## config.mk

```make
export PLATFORM = ihp-sg13g2
export DESIGN_NAME = sleep_cycle_controller
export DESIGN_NICKNAME = d
export VERILOG_FILES = /design/src/rtl/sleep_pkg.sv /design/src/rtl/sat_counter.sv /design/src/rtl/sleep_cycle_controller.sv
export SDC_FILE = /design/constraint.sdc
export NUM_CORES = 1
export LEC_CHECK = 0
export BUFFER_PORTS_ARGS = -buffer_cell sg13g2_buf_2
export CAP_MARGIN = 10
export CORE_AREA = 20 20 83 86
export CTS_CLUSTER_SIZE = 5
export DETAILED_ROUTE_END_ITERATION = 8
export DIE_AREA = 0 0 103 106
export GPL_TIMING_DRIVEN = 0
export PLACE_DENSITY = 0.54
export SYNTH_ARGS = -nofsm -noshare
export SYNTH_HDL_FRONTEND = slang
export SYNTH_SLANG_ARGS = --single-unit
```

## constraint.sdc

```tcl
create_clock -name clk -period 1.05 [get_ports clk]
set_clock_uncertainty 0.15 [all_clocks]
set_input_delay 0.105 -clock clk [delete_from_list [all_inputs] [get_ports clk]]
set_output_delay 0.105 -clock clk [all_outputs]
set_load 0.02 [all_outputs]
```

## src/rtl/sleep_pkg.sv

```systemverilog
// rtl/sleep_pkg.sv - shared sleep-state encoding and parameter range helper
package sleep_pkg;

    typedef enum logic [1:0] {
        ST_AWAKE  = 2'd0,
        ST_DROWSY = 2'd1,
        ST_LIGHT  = 2'd2,
        ST_DEEP   = 2'd3
    } sleep_state_t;

    // A dwell parameter is usable when the counter can still reach value-1.
    function automatic bit cycle_param_ok(input int value, input int cnt_w);
        return (value >= 1) && (value <= (1 << cnt_w));
    endfunction

endpackage

```

## src/rtl/sat_counter.sv

```systemverilog
// rtl/sat_counter.sv - clearable up-counter that saturates at all-ones
module sat_counter #(
    parameter int W = 4
) (
    input  logic         clk,
    input  logic         rst_n,
    input  logic         i_clear,
    output logic [W-1:0] o_count
);

    logic [W-1:0] r_count;

    always_ff @(posedge clk) begin
        if (!rst_n) begin
            r_count <= '0;
        end else if (i_clear) begin
            r_count <= '0;
        end else if (r_count != {W{1'b1}}) begin
            r_count <= r_count + 1'b1;
        end
    end

    assign o_count = r_count;

endmodule

```

## src/rtl/sleep_cycle_controller.sv

```systemverilog
// rtl/sleep_cycle_controller.sv - AWAKE/DROWSY/LIGHT/DEEP sleep sequencer
// Optional macro SLEEP_FORCE_WAKE_EN adds the force_wake input.
module sleep_cycle_controller
    import sleep_pkg::*;
#(
    parameter int IND_W         = 2,
    parameter int CNT_W         = 4,
    parameter int SLEEP_LEVEL   = 0,
    parameter int STRESS_BLOCK  = 2,
    parameter int MIN_AWAKE     = 4,
    parameter int DROWSY_CYCLES = 2,
    parameter int DEEP_AFTER    = 3,
    parameter int MIN_SLEEP     = 6
) (
    input  logic             clk,
    input  logic             rst_n,
    input  logic [IND_W-1:0] energy_indicator,
    input  logic [IND_W-1:0] stress_indicator,
`ifdef SLEEP_FORCE_WAKE_EN
    input  logic             force_wake,
`endif
    output logic             asleep,
    output logic             deep_sleep,
    output logic             fell_asleep,
    output logic             woke_up,
    output logic             en_inc,
    output logic             en_dec
);

    if (!cycle_param_ok(MIN_AWAKE, CNT_W) || !cycle_param_ok(DROWSY_CYCLES, CNT_W) ||
        !cycle_param_ok(DEEP_AFTER, CNT_W) || !cycle_param_ok(MIN_SLEEP, CNT_W)) begin : g_bad_param
        $error("sleep_cycle_controller: cycle parameter outside 1..2**CNT_W");
    end

    localparam logic [IND_W-1:0] LP_SLEEP_LEVEL  = IND_W'(SLEEP_LEVEL);
    localparam logic [IND_W-1:0] LP_STRESS_BLOCK = IND_W'(STRESS_BLOCK);
    localparam logic [CNT_W-1:0] LP_AWAKE_LAST   = CNT_W'(MIN_AWAKE - 1);
    localparam logic [CNT_W-1:0] LP_DROWSY_LAST  = CNT_W'(DROWSY_CYCLES - 1);
    localparam logic [CNT_W-1:0] LP_LIGHT_LAST   = CNT_W'(DEEP_AFTER - 1);
    localparam logic [CNT_W-1:0] LP_DEEP_LAST    = CNT_W'(MIN_SLEEP - 1);

    sleep_state_t     r_state;
    sleep_state_t     w_next;
    logic [CNT_W-1:0] w_cnt;
    logic             w_force;
    logic             w_tired;
    logic             w_stressed;
    logic             r_asleep, r_deep, r_fell, r_woke, r_inc, r_dec;

`ifdef SLEEP_FORCE_WAKE_EN
    assign w_force = force_wake;
`else
    assign w_force = 1'b0;
`endif

    assign w_tired    = (energy_indicator <= LP_SLEEP_LEVEL);
    assign w_stressed = (stress_indicator >= LP_STRESS_BLOCK);

    always_comb begin
        w_next = r_state;
        case (r_state)
            ST_AWAKE:  if (w_tired && !w_stressed && w_cnt >= LP_AWAKE_LAST) w_next = ST_DROWSY;
            ST_DROWSY: begin
                if (!w_tired || w_stressed)        w_next = ST_AWAKE;
                else if (w_cnt >= LP_DROWSY_LAST)  w_next = ST_LIGHT;
            end
            ST_LIGHT: begin
                if (w_stressed)                    w_next = ST_AWAKE;
                else if (w_cnt >= LP_LIGHT_LAST)   w_next = ST_DEEP;
            end
            ST_DEEP:   if (energy_indicator == {IND_W{1'b1}} && w_cnt >= LP_DEEP_LAST) w_next = ST_AWAKE;
            default:   w_next = ST_AWAKE;
        endcase
        if (w_force) w_next = ST_AWAKE;
    end

    // Dwell counter restarts whenever the state register is about to change.
    sat_counter #(.W(CNT_W)) u_dwell (
        .clk     (clk),
        .rst_n   (rst_n),
        .i_clear (w_next != r_state),
        .o_count (w_cnt)
    );

    always_ff @(posedge clk) begin
        if (!rst_n) begin
            r_state  <= ST_AWAKE;
            r_asleep <= 1'b0;
            r_deep   <= 1'b0;
            r_fell   <= 1'b0;
            r_woke   <= 1'b0;
            r_inc    <= 1'b0;
            r_dec    <= 1'b1;
        end else begin
            r_state  <= w_next;
            r_asleep <= (w_next == ST_LIGHT) || (w_next == ST_DEEP);
            r_deep   <= (w_next == ST_DEEP);
            r_inc    <= (w_next == ST_LIGHT) || (w_next == ST_DEEP);
            r_dec    <= (w_next == ST_AWAKE);
            r_fell   <= (r_state == ST_DROWSY) && (w_next == ST_LIGHT);
            r_woke   <= ((r_state == ST_LIGHT) || (r_state == ST_DEEP)) && (w_next == ST_AWAKE);
        end
    end

    assign asleep      = r_asleep;
    assign deep_sleep  = r_deep;
    assign fell_asleep = r_fell;
    assign woke_up     = r_woke;
    assign en_inc      = r_inc;
    assign en_dec      = r_dec;

endmodule

```

==> metrics.md, run 1 <==
| Metric | Value |
|---|---|
| Via-per-instance ratio | `5.31` |
| H-tree lvl count | `1` |
| Fin. Hold Viols | `0` |
| Simple-Gate Fraction of Synth Area | `between 20% and 30%` |
| Clock-pin transition on the worst setup and hold timing paths | `about 60 ps` |
| Width of the die | `103 um` |
| Drt drc | `0` |
| Final net count | `117` |
| CP Launch Point | `r_state[0]` |
| Core Area | `0.00377 mm2` |
| Crit-path max FO | `4` |
| Period utilization | `121%` |
| Max-cap violations | `0` |
| DR pass1 iterations | `4` |
| Final instance area | `0.00149 mm2` |
| WP data required | `930 ps` |
| CTS tree | `built` |
| Placed inst area | `0.00122 mm2` |
| Power per cell area | `between 500 and 600 mW/mm2` |
| RSZ-0062 raised after global routing | `true` |
| Die height | `106 um` |
| Total Negative Setup Slacks | `-1240 ps` |
| Max incr delay on CP | `~210 ps` |
| Placement Setup Slack | `-384 ps` |
| CP delay by family, top | `compound AO/OA/AOI/OAI gates` |
| Cell Count Post-Placement | `between 80 and 90` |
| Largest family of logic cells by synthesized area | `simple AND/OR/NAND/NOR gates` |
| Cells after synthesis | `61` |
| Drt wl/cell | `19.5 um` |
| Via count | `~600` |
| Worst R2R End | `u_dwell.o_count[2]` |
| Layout fillers | `254` |
| Status | `finished with violations` |
| CP Buf/Inv Count | `3` |
| CTS Buf Count | `3` |
| Max-fanout violation count | `0` |
| Fraction of layout instances using a drive strength above 1 | `32.7%` |
| Mux share of post-synthesis cell area | `1.77%` |
| Leakage | `148 nW` |
| Buffers added on ports | `10` |
| Compound-Gate Fraction of Synth Area | `~17%` |
| Post-synthesis xor/xnor area fraction | `0%` |
| Hold Path Depth | `4` |
| Tightest Hold Check Type | `input port to register` |
| Longest Clk Path Bufs | `2` |
| CP Launch Type | `register` |
| Clk sinks | `10` |
| Critical path class | `register to register` |
| Yosys warns | `1` |
| Vias in the first global route | `600` |
| Initial Util | `27.2%` |
| Antenna-violating nets left | `0` |
| Largest net degree at the start of global routing | `9` |
| PnR worst setup slack | `-217 ps` |
| R2R setup slack | `-220 ps` |
| Ports | `12` |
| Gpl congestion | `0.482` |
| Rel. slew slack | `between 90% and 100%` |
| Clock latency on the worst-skew pair | `160 ps` |
| Metal3 WL | `851 um` |
| R2r startpoint | `r_state[0]` |
| Worst R2R Path Depth | `8` |
| DP Wirelength | `1340 um` |
| Metal4 WL post-DR | `78 um` |
| N_diodes | `0` |
| Slowest-stage cell, CP | `dfrbpq_2` |
| Synthesized flop and latch total | `10` |
| Die area | `0.0109 mm2` |
| Worst slew pin tran | `~180 ps` |
| Register area share after synthesis | `a little under half` |
| CP arrival | `approximately 1100 ps` |
| Root Driver | `buf_2` |
| Beginning of the worst hold path | `energy_indicator[0]` |
| Final Slew Violations | `0` |
| GR Overflow Total | `0` |
| Failing checks | `setup timing` |
| Netlist Area Pre-Place | `0.00103 mm2` |
| Most used cell, CP | `a221oi_1` |
| Min cycle time layout | `1270 ps` |
| Iteration-0 DRC Markers | `44` |
| First-pass GRT wire length | `around 3500 um` |
| Hold worst-path end | `fell_asleep` |
| Post-Route WL | `~2100 um` |
| TAP cells | `0` |
| Area Overhead vs Synth | `45.1%` |
| Crit-path cells | `buf_8 > nor2b_2 > buf_1 > a221oi_1 > nor3_2 > o21ai_1 > buf_2 > a221oi_1` |
| Peak Freq | `just under 800 MHz` |
| Power Total | `0.767 mW` |
| FP Rows | `16` |
| Metal2 WL | `1220 um` |
| Netlist cell types | `23` |
| Synthesized area per cell | `16.8 um2` |
| Total Routing Usage GR | `3.14%` |
| CP Capture Type | `register` |
| Worst ir drop on vdd | `roughly 2500 uV` |
| Non-filler cells in the finished layout | `110` |
| Final setup viols | `8` |
| Initial antenna violation count | `0` |
-- worst min-delay path: stages --
cell and delay [ps]:
buf_2 60, nor4_2 40, inv_1 50, nor3_1 40
-- state kept, by name, indices dropped and copies added, names as in the netlist --
signal and count:
r_state 2, deep_sleep 1, en_dec 1, u_dwell.o_count 4
woke_up 1, fell_asleep 1
-- metal layers --
layer	vias to the layer above	global-route usage, %	share of wire (%)
Metal1	313	-	-
Metal2	258	9.66	57
Metal3	13	3.69	40
Metal4	0	0.184	3.6
Metal5	-	0	0
-- Yosys cell counts (all sizes together) --
cell / count / area (um2)
dfrbpq: 10 / 490
nor2b: 5 / 45.4
o21ai: 5 / 45.4
a21oi: 4 / 41.7
inv: 4 / 21.8
nand2: 4 / 29.0
nor3: 4 / 43.5
a221oi: 3 / 43.5
and2: 3 / 27.2
buf: 3 / 54.4
nor2: 3 / 21.8
nor4: 3 / 43.5
a21o: 2 / 25.4
a22oi: 2 / 21.7
or3: 2 / 25.4
mux2: 1 / 18.1
nand3: 1 / 9.07
or2: 1 / 10.9
tiehi: 1 / 7.26
-- report_power, final --
part	total [mW]	internal [mW]	switching (mW)
Sequential	0.530	0.521	0.00920
Combinational	0.0864	0.0467	0.0397
Clock	0.150	0.0676	0.0825
Total	0.767	0.635	0.131
-- cell usage in the layout (no fill, tap or decap), types with 4 or more instances in the layout --
master    synthesis  layout
buf_1             1      23
buf_2             0      16
dfrbpq_1         10       4
dfrbpq_2          0       6
inv_1             4       4
nand2_1           4       4
o21ai_1           5       5
tiehi             1      10
-- metrics by stage --
stage / hold WS, ps / utilization [%]
5_1_grt: 23.9 / 39.4
4_1_cts: 8.81 / 40.5
3_5_place_dp: 130 / 32.4
6_report: 17.0 / 39.4
3_3_place_gp: 136 / 32.0
2_1_floorplan: 20.4 / -
-- cell families (layout without fill, tap and decap cells) --
| logic type | count (synthesis) | count (layout) |
|---|---|---|
| buffers and inverters | 7 | 47 |
| muxes | 1 | 1 |
| AOI/OAI and AO/OA | 16 | 16 |
| DFF | 10 | 10 |
| other | 1 | 10 |
| and+or+nand+nor | 26 | 26 |
-- worst max path at each step --
stage | to | slack [ps] | cells past startpoint
floorplan | u_dwell.o_count[1] | -70 | 6
global placement | u_dwell.o_count[1] | -220 | 5
detailed placement | u_dwell.o_count[1] | -380 | 7
CTS | u_dwell.o_count[1] | -230 | 7
global route | u_dwell.o_count[2] | -290 | 7
finish | u_dwell.o_count[2] | -220 | 8
-- what timing repair did --
item	CTS	global route
endpoints found under the hold margin	4	0
endpoints found under the setup margin	9	9
setup buffers	34	3
hold buffers	2	0
resized for setup	13	8
pin swaps	13	11
-- area by class of cell --
| class | count | area [um2] | share of cell area, % |
|---|---|---|---|
| repair buffers | 38 | 350 | 23.5 |
| tie cells | 10 | 72.6 | 4.88 |
| flip-flops and latches | 10 | 501 | 33.7 |
| multi-input cells | 43 | 501 | 33.7 |
| plain buffers | 1 | 7.26 | 0.488 |
| inverters | 4 | 21.8 | 1.46 |
| clock buffers | 4 | 34.5 | 2.32 |
No activity file was read; power rests on OpenSTA's default activity.
==> run 2, diff against run 1 <==
--- a/config.mk
+++ b/config.mk
@@ -7,5 +7,4 @@
 export LEC_CHECK = 0
 export BUFFER_PORTS_ARGS = -buffer_cell sg13g2_buf_2
-export CAP_MARGIN = 10
 export CORE_AREA = 20 20 83 86
 export CTS_CLUSTER_SIZE = 5
--- a/constraint.sdc
+++ b/constraint.sdc
@@ -3,3 +3,3 @@
 set_input_delay 0.105 -clock clk [delete_from_list [all_inputs] [get_ports clk]]
 set_output_delay 0.105 -clock clk [all_outputs]
-set_load 0.02 [all_outputs]
+set_load 0.005 [all_outputs]
==> run 2 against run 1 <==
The flow still finishes with violations (setup timing). Flip-flop and latch count did not move. Critical path depth fell by 1. Power decreased by 3.2%. Setup slack about the same. Die area stayed put. Maximum frequency hardly changed. Utilization increased by 0.24 points. Combinational power fell by 8.3%. Register-to-register slack about the same. Largest cell class unchanged. Largest power group unchanged. Highest routed layer unchanged.
==> metrics.md, run 2 (synthesis results as in run 1) <==
| Metric | Value |
|---|---|
| Status | `finished with violations` |
| Failing checks | `setup timing` |
| Initial antenna violation count | `0 (unchanged)` |
| First-pass GRT wire length | `3330 um (-6.3%)` |
| R2r startpoint | `r_state[0]` |
| Die area | `0.0109 mm2 (unchanged)` |
| Beginning of the worst hold path | `energy_indicator[0]` |
| Slowest-stage cell, CP | `dfrbpq_2` |
| Final net count | `113 (-3.4%)` |
| WP data required | `940 ps (about the same)` |
| H-tree lvl count | `1 (unchanged)` |
| CP Buf/Inv Count | `2 (-1)` |
| Final Slew Violations | `0 (unchanged)` |
| DR pass1 iterations | `4 (unchanged)` |
| Rel. slew slack | `92.5% (-0.22 points)` |
| Worst ir drop on vdd | `3850 uV (+55%)` |
| Power per cell area | `496 mW/mm2 (-3.8%)` |
| Fin. Hold Viols | `0 (unchanged)` |
| PnR worst setup slack | `-217 ps (-0.0330 ps)` |
| CTS Buf Count | `3 (unchanged)` |
| Clock-pin transition on the worst setup and hold timing paths | `60 ps (about the same)` |
| Critical path class | `register to register` |
| Total Routing Usage GR | `2.82% (-0.32 points)` |
| Antenna-violating nets left | `0 (unchanged)` |
| Post-Route WL | `2010 um (-6.4%)` |
| Longest Clk Path Bufs | `2 (unchanged)` |
| Peak Freq | `789 MHz (about the same)` |
| GR Overflow Total | `0 (unchanged)` |
| Tightest Hold Check Type | `input port to register` |
| Via-per-instance ratio | `5.43 (+2.3%)` |
| Fraction of layout instances using a drive strength above 1 | `29.5% (-3.2 points)` |
| Vias in the first global route | `559 (-6.8%)` |
| Placement Setup Slack | `-398 ps (-14.0 ps)` |
| Commonest non-fill, non-tap cells in the layout | `19 x buf_1, 14 x buf_2, 10 x tiehi` |
| Width of the die | `103 um (unchanged)` |
| Clock latency on the worst-skew pair | `160 ps (about the same)` |
| Core Area | `0.00377 mm2 (unchanged)` |
| CP Capture Type | `register` |
| Final setup viols | `7 (-1)` |
| Metal4 WL post-DR | `97 um (+24%)` |
| Drt drc | `0 (unchanged)` |
| Placed inst area | `0.00121 mm2 (-1.0%)` |
| N_diodes | `0 (unchanged)` |
| Leakage | `150 nW (+1.6%)` |
| Worst R2R End | `u_dwell.o_count[0]` |
| Commonest non-fill, non-tap cell in the layout | `buf_1` |
| Worst R2R Path Depth | `7 (-1)` |
| Drt wl/cell | `19.1 um (-1.9%)` |
| Most used cell, CP | `a22oi_1` |
| TAP cells | `0 (unchanged)` |
| Worst slew pin tran | `188 ps (+5.56 ps)` |
| Clk sinks | `10 (unchanged)` |
| Final instance area | `0.00150 mm2 (+0.61%)` |
| Via count | `570 (-2.4%)` |
| Gpl congestion | `0.468 (-2.9%)` |
| Power Total | `0.742 mW (-3.2%)` |
| Hold worst-path end | `fell_asleep` |
| Initial Util | `27.2% (unchanged)` |
| CP Launch Type | `register` |
| Layout fillers | `243 (-4.3%)` |
| Die height | `106 um (unchanged)` |
| DP Wirelength | `1310 um (-2.5%)` |
| Metal2 WL | `1130 um (-7.2%)` |
| Iteration-0 DRC Markers | `49 (+11%)` |
| Max reg flops | `4 (unchanged)` |
| RSZ-0062 raised after global routing | `true` |
| R2R setup slack | `-220 ps (about the same)` |
| Min cycle time layout | `1270 ps (+0.0330 ps)` |
| Ports | `12 (unchanged)` |
| CP delay by family, top | `compound AO/OA/AOI/OAI gates` |
| Hold Path Depth | `4 (unchanged)` |
| Crit-path cells | `buf_16 > nor2b_2 > a22oi_1 > a21oi_2 > o21ai_1 > buf_1 > a22oi_1` |
| Root Driver | `buf_2` |
| Stages on worst setup path | `7 (-1)` |
| Largest net degree at the start of global routing | `9 (unchanged)` |
| Metal3 WL | `781 um (-8.2%)` |
| Area Overhead vs Synth | `46.0%` |
| CP arrival | `1160 ps (+20 ps)` |
| Buffers added on ports | `10 (unchanged)` |
| Max incr delay on CP | `220 ps (about the same)` |
| FP Rows | `16 (unchanged)` |
| Max-fanout violation count | `0 (unchanged)` |
| Period utilization | `121% (about the same)` |
| Crit-path max FO | `4 (unchanged)` |
| Max-cap violations | `0 (unchanged)` |
| CTS tree | `built` |
run 2: changes by cell type in the layout (fill, tap and decap cells not counted):
cell           delta
nor2b_1           +1
dfrbpq_2          -1
and2_2            -1
a21oi_1           +2
buf_16            +2
dlygate4sd3_1     -1
dfrbpq_1          +1
and2_1            +1
nor2b_2           -1
a21oi_2           -2
buf_2             -2
buf_1             -4
run 2: through the flow:
step	std cells	hold WS (ps)	util, %	setup TNS [ps]
floorplan	70	20.4	-	-196
detailed placement	82	132	32.1	-2170
global placement	80	135	31.7	-968
CTS	106	14.7	39.2	-1240
finish	105	30.0	39.7	-1210
global route	105	35.7	39.7	-1740
run 2: routing by layer:
metal | share of wire (%) | up-vias | GRT usage [%]
Metal4 | 4.8 | 0 | 0.184
Metal5 | 0 | - | 0
Metal3 | 39 | 16 | 3.52
Metal1 | - | 306 | -
Metal2 | 56 | 248 | 8.37
run 2: worst max-delay path by stage:
| stage | from | slack (ps) | endpoint |
|---|---|---|---|
| final | r_state[0] | -220 | u_dwell.o_count[0] |
| after global routing | u_dwell.o_count[2] | -290 | u_dwell.o_count[1] |
| after CTS | u_dwell.o_count[2] | -210 | u_dwell.o_count[1] |
| after detailed placement | u_dwell.o_count[2] | -400 | u_dwell.o_count[1] |
| after global placement | r_state[1] | -240 | u_dwell.o_count[1] |
| after floorplan | r_state[0] | -70 | u_dwell.o_count[1] |
run 2: report_power, final:
part	switching, mW	internal, mW
logic	0.0358	0.0434
registers	0.00827	0.522
clock network	0.0760	0.0568
total	0.120	0.622
run 2: cell type report:
| type | instances | area [um2] | share of cell area (%) |
|---|---|---|---|
| clock buffer | 3 | 27.2 | 1.82 |
| buffer | 1 | 7.26 | 0.485 |
| sequential | 10 | 499 | 33.3 |
| multi-input combinational | 43 | 484 | 32.4 |
| tie | 10 | 72.6 | 4.85 |
| timing repair buffer | 34 | 385 | 25.7 |
| inverter | 4 | 21.8 | 1.45 |
run 2: worst min-delay path, cell delays in order:
cell and delay (ps):
buf_2 60, nor4_2 50, inv_1 50, nor3_1 50
run 2: what timing repair did:
| action | 4_1_cts | 5_1_grt |
|---|---|---|
| resized for setup | 14 | 4 |
| setup buffers | 28 | 4 |
| cloned | 0 | 0 |
| setup endpoints to repair | 9 | 9 |
| pin swaps | 12 | 8 |
| hold endpoints to repair | 6 | 0 |
| hold buffers | 1 | 0 |
